$ cat config.mk
export PLATFORM = ihp-sg13g2
export DESIGN_NAME = counter_seq_ctrl
export DESIGN_NICKNAME = d
export VERILOG_FILES = /design/src/rtl/counter_seq_ctrl.sv
export SDC_FILE = /design/constraint.sdc
export NUM_CORES = 1
export LEC_CHECK = 0
export BUFFER_PORTS_ARGS = -buffer_cell sg13g2_buf_2
export CAP_MARGIN = 15
export CELL_PAD_IN_SITES_DETAIL_PLACEMENT = 1
export CELL_PAD_IN_SITES_GLOBAL_PLACEMENT = 1
export CORE_AREA = 18 18 81 84
export CTS_CLUSTER_SIZE = 7
export DETAILED_ROUTE_END_ITERATION = 10
export DIE_AREA = 0 0 99 102
export PLACE_DENSITY_LB_ADDON = 0.2
export SYNTH_ARGS = -nofsm -noshare
export SYNTH_HDL_FRONTEND = slang
export SYNTH_SLANG_ARGS = --single-unit
$ cat constraint.sdc
create_clock -name clk -period 2.5 [get_ports clk]
set_input_delay 0.375 -clock clk [delete_from_list [all_inputs] [get_ports clk]]
set_output_delay 0.375 -clock clk [all_outputs]
set_load 0.02 [all_outputs]
$ cat src/rtl/counter_seq_ctrl.sv
// ---------------------------------------------------------------------------
// counter_seq_ctrl
//
// Sequencer for an external up-counter with enable and synchronous clear.
// Runs one-shot or periodic count intervals up to a programmable terminal
// value, with pause, abort, a repeat count and tick/done/err event pulses.
//
// Counter contract assumed: on each clk edge the counter loads 0 when cnt_clr
// is high, else increments when cnt_en is high, else holds.
//
// Ports:
//   clk        rising-edge clock
//   reset      asynchronous, active-high reset
//   start      start request, sampled only while idle
//   abort      cancel the current operation
//   pause      level; freezes counting while high
//   periodic   mode sampled at start (0 = one-shot, 1 = periodic)
//   term_val   terminal count sampled at start; 0 is rejected with err
//   reps       periods to run in periodic mode, sampled at start; 0 = forever
//   cnt_val    current counter value
//   cnt_en     counter increment enable
//   cnt_clr    counter synchronous clear (wins over cnt_en at the counter)
//   busy       high whenever not idle
//   paused     counting phase with pause high and no abort
//   tick       one-cycle pulse when the terminal count is reached
//   done       one-cycle pulse when the operation completes normally
//   err        one-cycle pulse when start arrives with term_val == 0
//   reps_left  remaining periods
//
// Handshake: start is a single-cycle request accepted in the idle cycle it is
// seen; there is no ready back-pressure, a start while busy is simply dropped.
// ---------------------------------------------------------------------------
module counter_seq_ctrl #(
   parameter int WIDTH  = 4,
   parameter int REPS_W = 4
) (
   input  logic              clk,
   input  logic              reset,
   input  logic              start,
   input  logic              abort,
   input  logic              pause,
   input  logic              periodic,
   input  logic [WIDTH-1:0]  term_val,
   input  logic [REPS_W-1:0] reps,
   input  logic [WIDTH-1:0]  cnt_val,
   output logic              cnt_en,
   output logic              cnt_clr,
   output logic              busy,
   output logic              paused,
   output logic              tick,
   output logic              done,
   output logic              err,
   output logic [REPS_W-1:0] reps_left
);

   localparam logic [1:0] S_IDLE  = 2'd0;
   localparam logic [1:0] S_CLEAR = 2'd1;
   localparam logic [1:0] S_RUN   = 2'd2;
   localparam logic [1:0] S_DONE  = 2'd3;

   logic [1:0]        state;
   logic [1:0]        state_nxt;
   logic [WIDTH-1:0]  term_q;
   logic              periodic_q;
   logic              reps_inf_q;
   logic [REPS_W-1:0] reps_left_nxt;
   logic              load;
   logic              hit;

   assign busy   = (state != S_IDLE);
   assign paused = (state == S_RUN) && pause && !abort;

   always_comb begin
      state_nxt     = state;
      reps_left_nxt = reps_left;
      load          = 1'b0;
      cnt_en        = 1'b0;
      cnt_clr       = 1'b0;
      tick          = 1'b0;
      done          = 1'b0;
      err           = 1'b0;
      hit           = (cnt_val == term_q) && !pause;

      case (state)
         S_IDLE: begin
            // err is combinational from start, so it is gated by reset to keep
            // every output low while reset is held.
            if (start && !reset) begin
               if (term_val == '0) begin
                  err = 1'b1;
               end else begin
                  load          = 1'b1;
                  reps_left_nxt = reps;
                  state_nxt     = S_CLEAR;
               end
            end
         end

         S_CLEAR: begin
            cnt_clr = 1'b1;
            if (abort) begin
               state_nxt     = S_IDLE;
               reps_left_nxt = '0;
            end else begin
               state_nxt = S_RUN;
            end
         end

         S_RUN: begin
            if (abort) begin
               cnt_clr       = 1'b1;
               state_nxt     = S_IDLE;
               reps_left_nxt = '0;
            end else if (pause) begin
               // hold: neither enable nor clear, terminal hit suppressed
            end else if (hit) begin
               tick = 1'b1;
               if (periodic_q && (reps_inf_q || (reps_left > REPS_W'(1)))) begin
                  // restart the next period straight from the terminal value
                  cnt_clr = 1'b1;
                  if (!reps_inf_q) begin
                     reps_left_nxt = reps_left - REPS_W'(1);
                  end
               end else begin
                  state_nxt = S_DONE;
                  if (periodic_q) begin
                     reps_left_nxt = '0;
                  end
               end
            end else begin
               cnt_en = 1'b1;
            end
         end

         S_DONE: begin
            if (abort) begin
               cnt_clr = 1'b1;
            end else begin
               done = 1'b1;
            end
            state_nxt     = S_IDLE;
            reps_left_nxt = '0;
         end

         default: begin
            state_nxt = S_IDLE;
         end
      endcase
   end

   // reps_left is cleared whenever the sequencer returns to idle so that all
   // outputs read zero there, including after a one-shot run.
   always_ff @(posedge clk or posedge reset) begin
      if (reset) begin
         state      <= S_IDLE;
         term_q     <= '0;
         periodic_q <= 1'b0;
         reps_inf_q <= 1'b0;
         reps_left  <= '0;
      end else begin
         state     <= state_nxt;
         reps_left <= reps_left_nxt;
         if (load) begin
            term_q     <= term_val;
            periodic_q <= periodic;
            reps_inf_q <= (reps == '0);
         end
      end
   end

endmodule

After elaboration in Yosys (flattened, before gate mapping)
Cells that the tools add are included.
{ "totals": {"elab_cells": 74, "register_bits": 12, "inputBits": 18, "output_inout_bits": 11} }
{ "op_classes": {"eq_ne": 12, "add_sub_neg": 1, "mux": 40, "n_lt_le_gt_ge": 1, "n_reduce_logical": 15} }
{ "op_table": {"columns": ["cell", "n"], "rows": [
  ["$mux 4", 9],
  ["$mux 1", 21],
  ["$pmux 4 s4", 1],
  ["$mux 2", 7],
  ["$ne 3x3->1 const B", 3],
  ["$logic_not 4->1", 2],
  ["$pmux 2 s4", 1],
  ["$reduce_and 7->1", 1],
  ["$ne 2x2->1 const B", 3],
  ["$logic_and 1x1->1", 5],
  ["$reduce_and 5->1", 1],
  ["$eq 2x2->1 const B", 2],
  ["$eq 4x4->1", 1],
  ["$gt 4x1->1 const B", 1],
  ["$ne 4x3->1 const B", 1],
  ["$ne 4x4->1 const B", 1],
  ["$sub 4x1->4 const B", 1],
  ["$logic_not 1->1", 3],
  ["$pmux 1 s3", 1],
  ["$eq 2x1->1 const B", 1],
  ["$logic_not 2->1", 1],
  ["$reduce_bool 2->1", 1],
  ["$logic_or 1x1->1", 1]
]} }

Longest topological paths before layout
Gate-level depths: netlist of run 1.
{ "depth": {"word_depth": 8, "ltp_mapped": 6, "mapped_depth_nobuf": 5} }

Least setup slack after synthesis of run 1
Ideal clock, no wire load.
{ "synth_path": {"path_type": "in2reg", "from": "input reset", "to": "register reps_left[0]", "n_path_buf": 1, "setup_ns": 0.122, "required_time_ns": 2.378, "arrival_ns": 1.174, "setup_slack_ns": 1.204, "cell_stages": 6, "path_cell_list": "inv_1 nand3b_1 buf_2 a22oi_1 and2_2 mux2_1"} }
{ "synth_via": {"elab_chain_len": 4} }
{ "synth_rtl": {"columns": ["element", "line_no", "rtl"], "rows": [
  ["start: declaration", "38", "input logic reset,"],
  ["$logic_not 1->1 (no line)", null, null],
  ["$logic_and 1x1->1", "88", "if (start && !reset) begin"],
  ["$ne 2x2->1 (no line)", null, null],
  ["$reduce_and 7->1 (no line)", null, null],
  ["end signal: assignment", "162", "reps_left <= reps_left_nxt;"],
  ["end: declaration", "53", "output logic [REPS_W-1:0] reps_left"]
]} }
No other way between the ends.
A chain may end at the register's enable or synchronous reset.

Worst setup path after layout of run 1
{ "layout_path": {"from": "input abort", "to": "output cnt_en"} }
{ "layout_via": {"elab_chain_len": 2} }
{ "layout_rtl": {"columns": ["element", "line_no", "rtl"], "rows": [
  ["start: declaration", "40", "input logic abort,"],
  ["$mux 1", "110", "if (abort) begin"],
  ["$mux 1", "84", "case (state)"],
  ["end: declaration", "46", "output logic cnt_en,"]
]} }
No other way between the ends.

==> flow_metrics.py, run 1 <==
metrics = {
    "outcome": {
        "outcome": "complete, no violations",
    },
    "floorplanning": {
        "fp.dieH_um": 102,
        "die_area_um2": 10100,
        "die_w_um": 99,
        "core-area_um2": 4010,
        "nWellTaps": 0,
        "row_count": 17,
        "start_util_pct": 34.71,
        "ios": 29,
    },
    "placement": {
        "hpwl_mm": 2.607,
        "gp_congestion": 0.5123,
        "dp_slack_ns": 1.018,
        "placedCellCount": 117,
        "io_buffer_count": 28,
    },
    "cts": {
        "htreeDepth": 1,
        "cts_tree": "done",
        "cts_root_buffer": "buf_2",
        "cts_made_buffers": 3,
        "clk_latency_ns": 0.17,
        "postCtsHoldBufs": 0,
        "cts_sinks": 12,
        "clk_pin_slew_worst_paths_ns": 0.07,
        "cts-resized-gates": 0,
        "cts_setup_buffers": 0,
        "clockBufferDepth": 2,
    },
    "route": {
        "wl_metal4_um": 49,
        "routed_wl_mm": 3.108,
        "vias": 712,
        "ant_nets": 0,
        "drt-wirelength-per-cell_um": 25.90,
        "dr.pass1.iters": 3,
        "dr_wl_metal3_mm": 1.378,
        "drc": 0,
        "viasPerCell": 5.933,
        "wl_metal2_mm": 1.680,
        "drt_iter0_markers": 98,
    },
    "synthesis": {
        "syn_nets": 106,
        "synth_cells": 88,
        "ys_ff_latch": 12,
        "synthDistinctLibCells": 26,
        "synth_area_um2": 1392,
        "synth.avg_cell_area_um2": 15.81,
        "yosysSeqAreaShare_pct": 42.24,
        "ys_warn_count": 1,
    },
    "layout": {
        "layout-drive-gt1-share_pct": 31.67,
        "syn_to_final_growth_pct": 20.60,
        "register_area_um2": 587.9,
        "antennaDiodeCount": 0,
        "multi_input_area_um2": 740.3,
        "final_cells": 120,
        "nets": 140,
        "fillers": 301,
    },
    "power": {
        "power_density_nw_per_um2": 333.8,
        "ir_worst_vdd_mv": 1.672,
        "power.leakage_uw": 0.1402,
        "total_power_uw": 560.2,
    },
    "grt": {
        "grt_pass1_vias": 790,
        "grt_pass1_wl_mm": 4.845,
        "grt_use_total_pct": 4.422,
        "overflow": 0,
        "grt_max_degree": 9,
        "antenna_found_initial": 0,
    },
    "sta": {
        "hold_viol": 0,
        "rsz0062_at_grt": "no",
        "slew_viol_final": 0,
        "finalSetupViolCount": 0,
        "final.setup.tns_ns": 0,
        "relSlewSlack_pct": 87.66,
        "max_freq_ghz": 0.6771,
        "clock-skew-final_ns": 0.001719,
        "layout_min_cycle_time_ns": 1.477,
        "holdWs_ns": 0.3416,
        "drv_fanout": 0,
        "layout_worst_path_cycle_share_pct": 59.07,
        "layout_setup_ws_ns": 1.023,
        "worst_pin_slew_ns": 0.3095,
    },
    "setup_path": {
        "critPathKind": "in -> out",
        "slowest_delay_ns": 0.17,
        "critical_path.slowest_cell": "o21ai_1",
        "crit_chain": "buf_2, nand2b_2, nor2_1, o21ai_1, nor2_1, buf_2",
        "startpoint": "abort",
        "critical_path_peak_fanout": 8,
        "cp-start-kind": "input port",
        "reg2reg_from": "term_q[3]",
        "crit_required_ns": 2.12,
        "cp-end-kind": "output pin",
        "cp.arrival_ns": 1.10,
    },
    "min_path": {
        "hp-class": "reg -> reg",
        "holdCritStartpoint": "periodic_q",
    },
    "run": {
        "drv_cap": 0,
    },
}
[cells in the mapped netlist]
library cell / count / area [um^2]
a21o_1: 4 / 50.80
a21oi_1: 5 / 45.36
a221oi_1: 3 / 43.55
a22oi_1: 2 / 21.70
and2_1: 3 / 27.22
and2_2: 1 / 10.89
and4_1: 1 / 14.52
buf_2: 1 / 9.072
dfrbpq_1: 12 / 587.9
inv_1: 10 / 54.43
mux2_1: 5 / 90.72
mux2_2: 1 / 19.96
nand2_1: 3 / 21.77
nand2b_1: 2 / 18.14
nand2b_2: 1 / 14.52
nand3_1: 1 / 9.072
nand3b_1: 1 / 12.70
nor2_1: 11 / 79.83
nor2_2: 2 / 21.77
nor2b_1: 1 / 9.072
nor3_1: 2 / 18.14
nor4_1: 4 / 43.55
nor4_2: 2 / 43.55
o21ai_1: 4 / 36.29
or4_1: 1 / 14.52
xnor2_1: 5 / 72.58
[critical path: cells and delay by family]
| kind | cells | cell delay (ns) |
|---|---|---|
| buf+inv | 2 | 0.18 |
| compound gates | 1 | 0.17 |
| simple gates | 3 | 0.37 |
[flip-flops by register name, indices dropped and copies added (netlist names)]
name,cells
term_q,4
state,2
reps_left,4
reps_inf_q,1
periodic_q,1
[cells by family (layout without fill, tap and decap cells)]
group / count (synthesis) / after routing / synth area share, %
AO/OA/AOI/OAI: 18 / 18 / 14.21
flip-flops: 12 / 12 / 42.24
multiplexers: 6 / 6 / 7.953
buffers and inverters: 11 / 43 / 4.563
XOR/XNOR: 5 / 5 / 5.215
AND/OR/NAND/NOR: 36 / 36 / 25.82
[cell type report]
type	instances	area share (%)
inverters	10	3.243
repair buffers	30	16.00
flip-flops and latches	12	35.03
multi-input cells	65	44.11
clock buffers	3	1.622
[power by group]
part / switching, uW / total (uW) / internal (uW)
Clock: 39.2 / 63.4 / 24.1
Sequential: 27.2 / 342 / 315
Combinational: 83.2 / 155 / 71.9
[path summary, 6_finish.rpt]
check                                    end  slack (ns)  cells after the start
max in group asynchronous           state[0]        1.67                      3
worst max-delay path                  cnt_en        1.02                      6
worst min register to register    periodic_q        0.34                      2
worst max register to register  reps_left[0]        1.34                      5
worst min-delay path              periodic_q        0.34                      2
min in group asynchronous         periodic_q        0.55                      2
[layer usage]
metal / vias up / share of wire [%] / GRT usage, %
Metal2: 321 / 54 / 10.77
Metal1: 381 / - / -
Metal4: 0 / 1.6 / 0
Metal5: - / 0 / 0
Metal3: 10 / 44 / 7.246
[layout by cell type, fill, tap and decap left out, drive strengths merged]
| cell type | Yosys | final |
|---|---|---|
| mux2 | 6 | 6 |
| nand2 | 3 | 3 |
| and2 | 4 | 4 |
| nor2b | 1 | 1 |
| a221oi | 3 | 3 |
| a21o | 4 | 4 |
| a22oi | 2 | 2 |
| nor2 | 13 | 13 |
| nor3 | 2 | 2 |
| dfrbpq | 12 | 12 |
| nand3b | 1 | 1 |
| nand3 | 1 | 1 |
| or4 | 1 | 1 |
| a21oi | 5 | 5 |
| nor4 | 6 | 6 |
| nand2b | 3 | 3 |
| inv | 10 | 10 |
| o21ai | 4 | 4 |
| buf | 1 | 33 |
| and4 | 1 | 1 |
| xnor2 | 5 | 5 |
[stage by stage]
| stage | util [%] | area, um^2 |
|---|---|---|
| 2_1_floorplan | - | 1392 |
| 4_1_cts | 41.86 | 1678 |
| 5_1_grt | 41.86 | 1678 |
| 6_report | 41.86 | 1678 |
| 3_5_place_dp | 41.18 | 1651 |
| 3_3_place_gp | 41.18 | 1651 |
Power figures use the tool's default switching activity.
==> run 2, diff against run 1 <==
--- a/config.mk
+++ b/config.mk
@@ -9,10 +9,9 @@
 export CAP_MARGIN = 15
 export CELL_PAD_IN_SITES_DETAIL_PLACEMENT = 1
 export CELL_PAD_IN_SITES_GLOBAL_PLACEMENT = 1
-export CORE_AREA = 18 18 81 84
+export CORE_UTILIZATION = 35
 export CTS_CLUSTER_SIZE = 7
 export DETAILED_ROUTE_END_ITERATION = 10
-export DIE_AREA = 0 0 99 102
 export PLACE_DENSITY_LB_ADDON = 0.2
 export SYNTH_ARGS = -nofsm -noshare
 export SYNTH_HDL_FRONTEND = slang
==> constraint.sdc (replaced) <==
create_clock -name clk -period 1.2 [get_ports clk]
set_input_delay 0.18 -clock clk [delete_from_list [all_inputs] [get_ports clk]]
set_output_delay 0.18 -clock clk [all_outputs]
set_load 0.02 [all_outputs]
==> run 2 against run 1 <==
  * Highest routed layer unchanged
  * Largest power group unchanged
  * Largest cell class unchanged
  * Clock skew increased by 0.0020 ns
  * Non-clock buffer count increased by 13
  * Register-to-register slack got worse by 1.3 ns
==> flow_metrics.py, run 2 (synthesis gave the netlist of run 1 again) <==
metrics = {
    "outcome": {
        "outcome": "complete, no violations",
    },
    "cts": {
        "clk_pin_slew_worst_paths_ns": 0.07,
        "cts_tree": "done",
        "cts_made_buffers": 3,
        "htreeDepth": 1,
        "cts_sinks": 12,
        "clockBufferDepth": 2,
        "cts_root_buffer": "buf_2",
        "clk_latency_ns": 0.17,
        "postCtsHoldBufs": 0,
    },
    "placement": {
        "dpl-instance-area_um2": 1680,
        "placedCellCount": 121,
        "hpwl_mm": 2.685,
        "gp_congestion": 0.5329,
        "io_buffer_count": 28,
    },
    "floorplanning": {
        "nWellTaps": 0,
        "fp.dieH_um": 98.06,
        "die_w_um": 98.06,
        "die_area_um2": 9615,
        "row_count": 16,
        "core-area_um2": 3774,
        "ios": 29,
        "start_util_pct": 36.88,
    },
    "power": {
        "p_sw_uw": 332.3,
        "total_power_uw": 1226,
        "internal_power_uw": 893.8,
        "pwr-share-seq_pct": 58.7,
        "ir_worst_vdd_mv": 5.492,
        "clock_power_share_pct": 10.9,
        "power.leakage_uw": 0.1182,
        "switching_share_pct": 27.10,
        "comb_power_share_pct": 30.3,
        "power_density_nw_per_um2": 667.8,
    },
    "layout": {
        "layout-drive-gt1-share_pct": 36.84,
        "nets": 153,
        "final_area_um2": 1836,
        "syn_to_final_growth_pct": 31.94,
        "top_regs": "reps_left (4), term_q (4), state (2)",
        "antennaDiodeCount": 0,
        "final_cells": 133,
        "final_common_cell": "buf_2",
        "final_cell_mix": "buf_2 (30), buf_1 (14), inv_1 (10), nor2_1 (8), dfrbpq_1 (7)",
    },
    "sta": {
        "clock-skew-final_ns": 0.003669,
        "slew_viol_final": 0,
        "hold_viol": 0,
        "max_freq_ghz": 0.8570,
        "finalSetupViolCount": 0,
        "layout_worst_path_cycle_share_pct": 97.23,
        "worst_pin_slew_ns": 0.2894,
        "drv_fanout": 0,
        "relSlewSlack_pct": 88.46,
        "rsz0062_at_grt": "yes",
        "layout_min_cycle_time_ns": 1.167,
    },
    "grt": {
        "metal2_usage_pct": 14.06,
        "antenna_found_initial": 0,
        "grt_pass1_wl_mm": 5.364,
        "grtUsagemetal4_pct": 0,
        "overflow": 0,
        "grt_use_total_pct": 5.332,
        "busiest_layer": "Metal2",
        "grtUsagemetal3_pct": 8.046,
        "grt_max_degree": 9,
        "grt_pass1_vias": 853,
    },
    "setup_path": {
        "crit_chain": "xnor2_1, nand3_1, buf_1, o21ai_1, buf_1, and2_2, mux2_1",
        "critPathTopFamily": "simple AND/OR/NAND/NOR gates",
        "cp-end-kind": "register",
        "cp-start-kind": "register",
        "crit_buf_inv": 2,
        "cp.arrival_ns": 1.23,
        "critPathKind": "reg -> reg",
        "critical_path_peak_fanout": 4,
        "crit_required_ns": 1.27,
        "critical_path.slowest_cell": "dfrbpq_2",
        "timing.critical_path.mode_cell": "buf_1",
        "slowest_delay_ns": 0.21,
    },
    "route": {
        "vias": 783,
        "drt-wirelength-per-cell_um": 25.47,
        "dr.pass1.iters": 4,
        "ant_nets": 0,
        "drc": 0,
        "drt_iter0_markers": 43,
        "routed_wl_mm": 3.388,
        "viasPerCell": 5.887,
    },
    "run": {
        "drv_cap": 0,
    },
    "min_path": {
        "hp-class": "in -> reg",
    },
}
-- run 2: final timing paths --
| path | end | cells past startpoint | slack, ns | start |
|---|---|---|---|---|
| worst max-delay path | reps_left[0] | 7 | 0.03 | term_q[3] |
| worst min-delay path | periodic_q | 3 | 0.17 | periodic |
| worst max register to register | reps_left[0] | 7 | 0.03 | term_q[3] |
| worst min register to register | periodic_q | 2 | 0.33 | periodic_q |
| max in group asynchronous | term_q[1] | 4 | 0.46 | reset |
| min in group asynchronous | reps_inf_q | 3 | 0.47 | reset |
-- run 2: worst min-delay path, stage by stage --
cell and delay, ns:
buf_2 0.06, nand2_1 0.03, o21ai_1 0.04
-- run 2: what timing repair did --
item / in CTS / in global routing
cloned: 0 / 0
resized for setup: 2 / 9
setup buffers: 2 / 7
pin swaps: 1 / 5
endpoints found under the setup margin: 2 / 13
-- run 2: metal layers --
layer	vias up	routed length, um	part of all wire (%)
Metal5	-	0	0
Metal4	0	37	1.1
Metal3	13	1464	43
Metal2	359	1886	56
Metal1	411	-	-
-- run 2: final cells by class --
type / instances / area, um^2
Timing Repair Buffer: 43 / 393.7
Clock buffer: 3 / 27.22
Multi-Input combinational cell: 65 / 763.9
Fill cell: 279 / 1938
Sequential cell: 12 / 596.9
Inverter: 10 / 54.43
-- run 2: metrics by stage --
step	hold slack, ns	setup slack [ns]	TNS (ns)	utilization, %
finish	0.1674	0.03319	0	48.65
global route	0.1575	-0.07636	-0.3253	48.65
CTS	0.1600	-0.01027	-0.01027	45.77
detailed placement	0.3148	0.02373	0	44.52
global placement	0.3203	0.07623	0	44.52
floorplan	0.2715	0.09909	0	-
-- run 2: power by group through the flow --
stage,Combinational [uW],Sequential [uW],Clock [uW]
3_5_place_dp,327,725,0
4_1_cts,332,715,139
3_3_place_gp,323,724,0
2_1_floorplan,194,732,0
5_1_grt,411,730,157
6_report,372,720,134
==> run 3, diff against run 2 <==
--- a/config.mk
+++ b/config.mk
@@ -13,6 +13,7 @@
 export CTS_CLUSTER_SIZE = 7
 export DETAILED_ROUTE_END_ITERATION = 10
 export PLACE_DENSITY_LB_ADDON = 0.2
+export RECOVER_POWER = 25
 export SYNTH_ARGS = -nofsm -noshare
 export SYNTH_HDL_FRONTEND = slang
 export SYNTH_SLANG_ARGS = --single-unit
==> run 3 against run 2 <==
  * Highest routed layer unchanged
  * Combinational power about the same
  * Critical path type unchanged
  * Largest cell class unchanged
  * Critical path depth stayed put
  * Register-to-register slack barely moved
  * Hold slack stayed put
==> flow_metrics.py, run 3 (synthesis gave the netlist of run 1 again) <==
metrics = {
    "outcome": {
        "outcome": "complete, no violations",
    },
    "floorplanning": {
        "core-area_um2": 3774,
        "die_w_um": 98.06,
        "row_count": 16,
        "ios": 29,
        "fp.dieH_um": 98.06,
        "start_util_pct": 36.88,
        "nWellTaps": 0,
        "die_area_um2": 9615,
    },
    "grt": {
        "overflow": 0,
        "antenna_found_initial": 0,
        "grt_use_total_pct": 5.332,
        "grt_max_degree": 9,
        "grt_pass1_vias": 853,
        "grt_pass1_wl_mm": 5.364,
    },
    "cts": {
        "clockBufferDepth": 2,
        "htreeDepth": 1,
        "cts_root_buffer": "buf_2",
        "cts_tree": "done",
        "clk_pin_slew_worst_paths_ns": 0.07,
        "postCtsHoldBufs": 0,
        "cts_made_buffers": 3,
        "clk_latency_ns": 0.17,
        "cts_sinks": 12,
    },
    "sta": {
        "drv_fanout": 0,
        "clock-skew-final_ns": 0.003465,
        "holdWs_ns": 0.1674,
        "layout_worst_path_cycle_share_pct": 97.26,
        "max_freq_ghz": 0.8568,
        "layout_setup_ws_ns": 0.03292,
        "slew_viol_final": 0,
        "hold_viol": 0,
        "rsz0062_at_grt": "yes",
        "layout_min_cycle_time_ns": 1.167,
        "relSlewSlack_pct": 88.46,
        "worst_pin_slew_ns": 0.2894,
        "finalSetupViolCount": 0,
    },
    "setup_path": {
        "critPathTopFamily": "simple AND/OR/NAND/NOR gates",
        "cp-start-kind": "register",
        "cp.arrival_ns": 1.23,
        "timing.critical_path.mode_cell": "buf_1",
        "crit_required_ns": 1.27,
        "slowest_delay_ns": 0.21,
        "critical_path.slowest_cell": "dfrbpq_2",
        "crit_buf_inv": 2,
        "worstSetupPathDepth": 7,
        "critPathKind": "reg -> reg",
        "crit_chain": "xnor2_1, nand3_1, buf_1, o21ai_1, buf_1, and2_2, mux2_1",
        "cp-end-kind": "register",
        "rr_worst_depth": 7,
        "critical_path_peak_fanout": 4,
    },
    "route": {
        "drt_iter0_markers": 43,
        "drt-wirelength-per-cell_um": 25.46,
        "drc": 0,
        "wl_metal2_mm": 1.884,
        "dr.pass1.iters": 4,
        "routed_wl_mm": 3.386,
        "ant_nets": 0,
        "wl_metal4_um": 37,
        "dr_wl_metal3_mm": 1.464,
        "viasPerCell": 5.895,
        "vias": 784,
    },
    "layout": {
        "syn_to_final_growth_pct": 31.81,
        "fillers": 280,
        "register_area_um2": 595.1,
        "layout-drive-gt1-share_pct": 36.09,
        "top_regs": "reps_left (4), term_q (4), state (2)",
        "antennaDiodeCount": 0,
        "nets": 153,
        "multi_input_area_um2": 763.9,
        "final_area_um2": 1834,
        "final_common_cell": "buf_2",
        "final_cell_mix": "buf_2 (30), buf_1 (14), inv_1 (10), nor2_1 (8), dfrbpq_1 (8)",
    },
    "min_path": {
        "min_path_cells": 3,
        "hp-class": "in -> reg",
    },
    "placement": {
        "dp_slack_ns": 0.02373,
        "dpl-instance-area_um2": 1680,
        "gp_congestion": 0.5329,
        "hpwl_mm": 2.685,
        "io_buffer_count": 28,
    },
    "power": {
        "total_power_uw": 1224,
        "power.leakage_uw": 0.1182,
        "ir_worst_vdd_mv": 5.492,
        "power_density_nw_per_um2": 667.2,
    },
    "run": {
        "drv_cap": 0,
    },
}
## run 3: cell count changes in the layout (fill, tap and decap cells not counted)
cell      before  now
dfrbpq_1       7    8
dfrbpq_2       5    4
## run 3: routing by layer
metal,vias to the layer above,global-route usage [%],share of wire (%)
Metal1,412,-,-
Metal2,359,14.06,56
Metal3,13,8.046,43
Metal4,0,0,1.1
Metal5,-,0,0
## run 3: final timing paths
path | from | end | slack, ns
min in group asynchronous | reset | reps_inf_q | 0.47
max in group asynchronous | reset | term_q[1] | 0.46
worst min-delay path | periodic | periodic_q | 0.17
worst min register to register | periodic_q | periodic_q | 0.33
worst max-delay path | term_q[3] | reps_left[0] | 0.03
worst max register to register | term_q[3] | reps_left[0] | 0.03
## run 3: final cells by class
type	count	share of cell area [%]
flip-flops and latches	12	32.44
inverters	10	2.967
repair buffers	43	21.46
multi-input cells	65	41.64
clock buffers	3	1.484
## run 3: through the flow
stage | util [%] | TNS (ns) | std cells
after floorplan | - | 0 | 88
after global placement | 44.52 | 0 | 121
after detailed placement | 44.52 | 0 | 121
after CTS | 45.77 | -0.01027 | 126
after global routing | 48.61 | -0.3287 | 133
final | 48.61 | 0 | 133
## run 3: worst min-delay path, stage by stage
cell     delay [ns]
buf_2          0.06
nand2_1        0.03
o21ai_1        0.04
## run 3: report_power, final
| group | internal [uW] | total [uW] | switching (uW) |
|---|---|---|---|
| clock | 50.2 | 134 | 83.3 |
| sequential | 662 | 718 | 56.8 |
| combinational | 180 | 372 | 192 |
| total | 892 | 1220 | 332 |
## run 3: what timing repair did
action	in CTS	in global routing
setup buffers	2	7
endpoints found under the setup margin	2	13
resized for setup	2	9
pin swaps	1	5
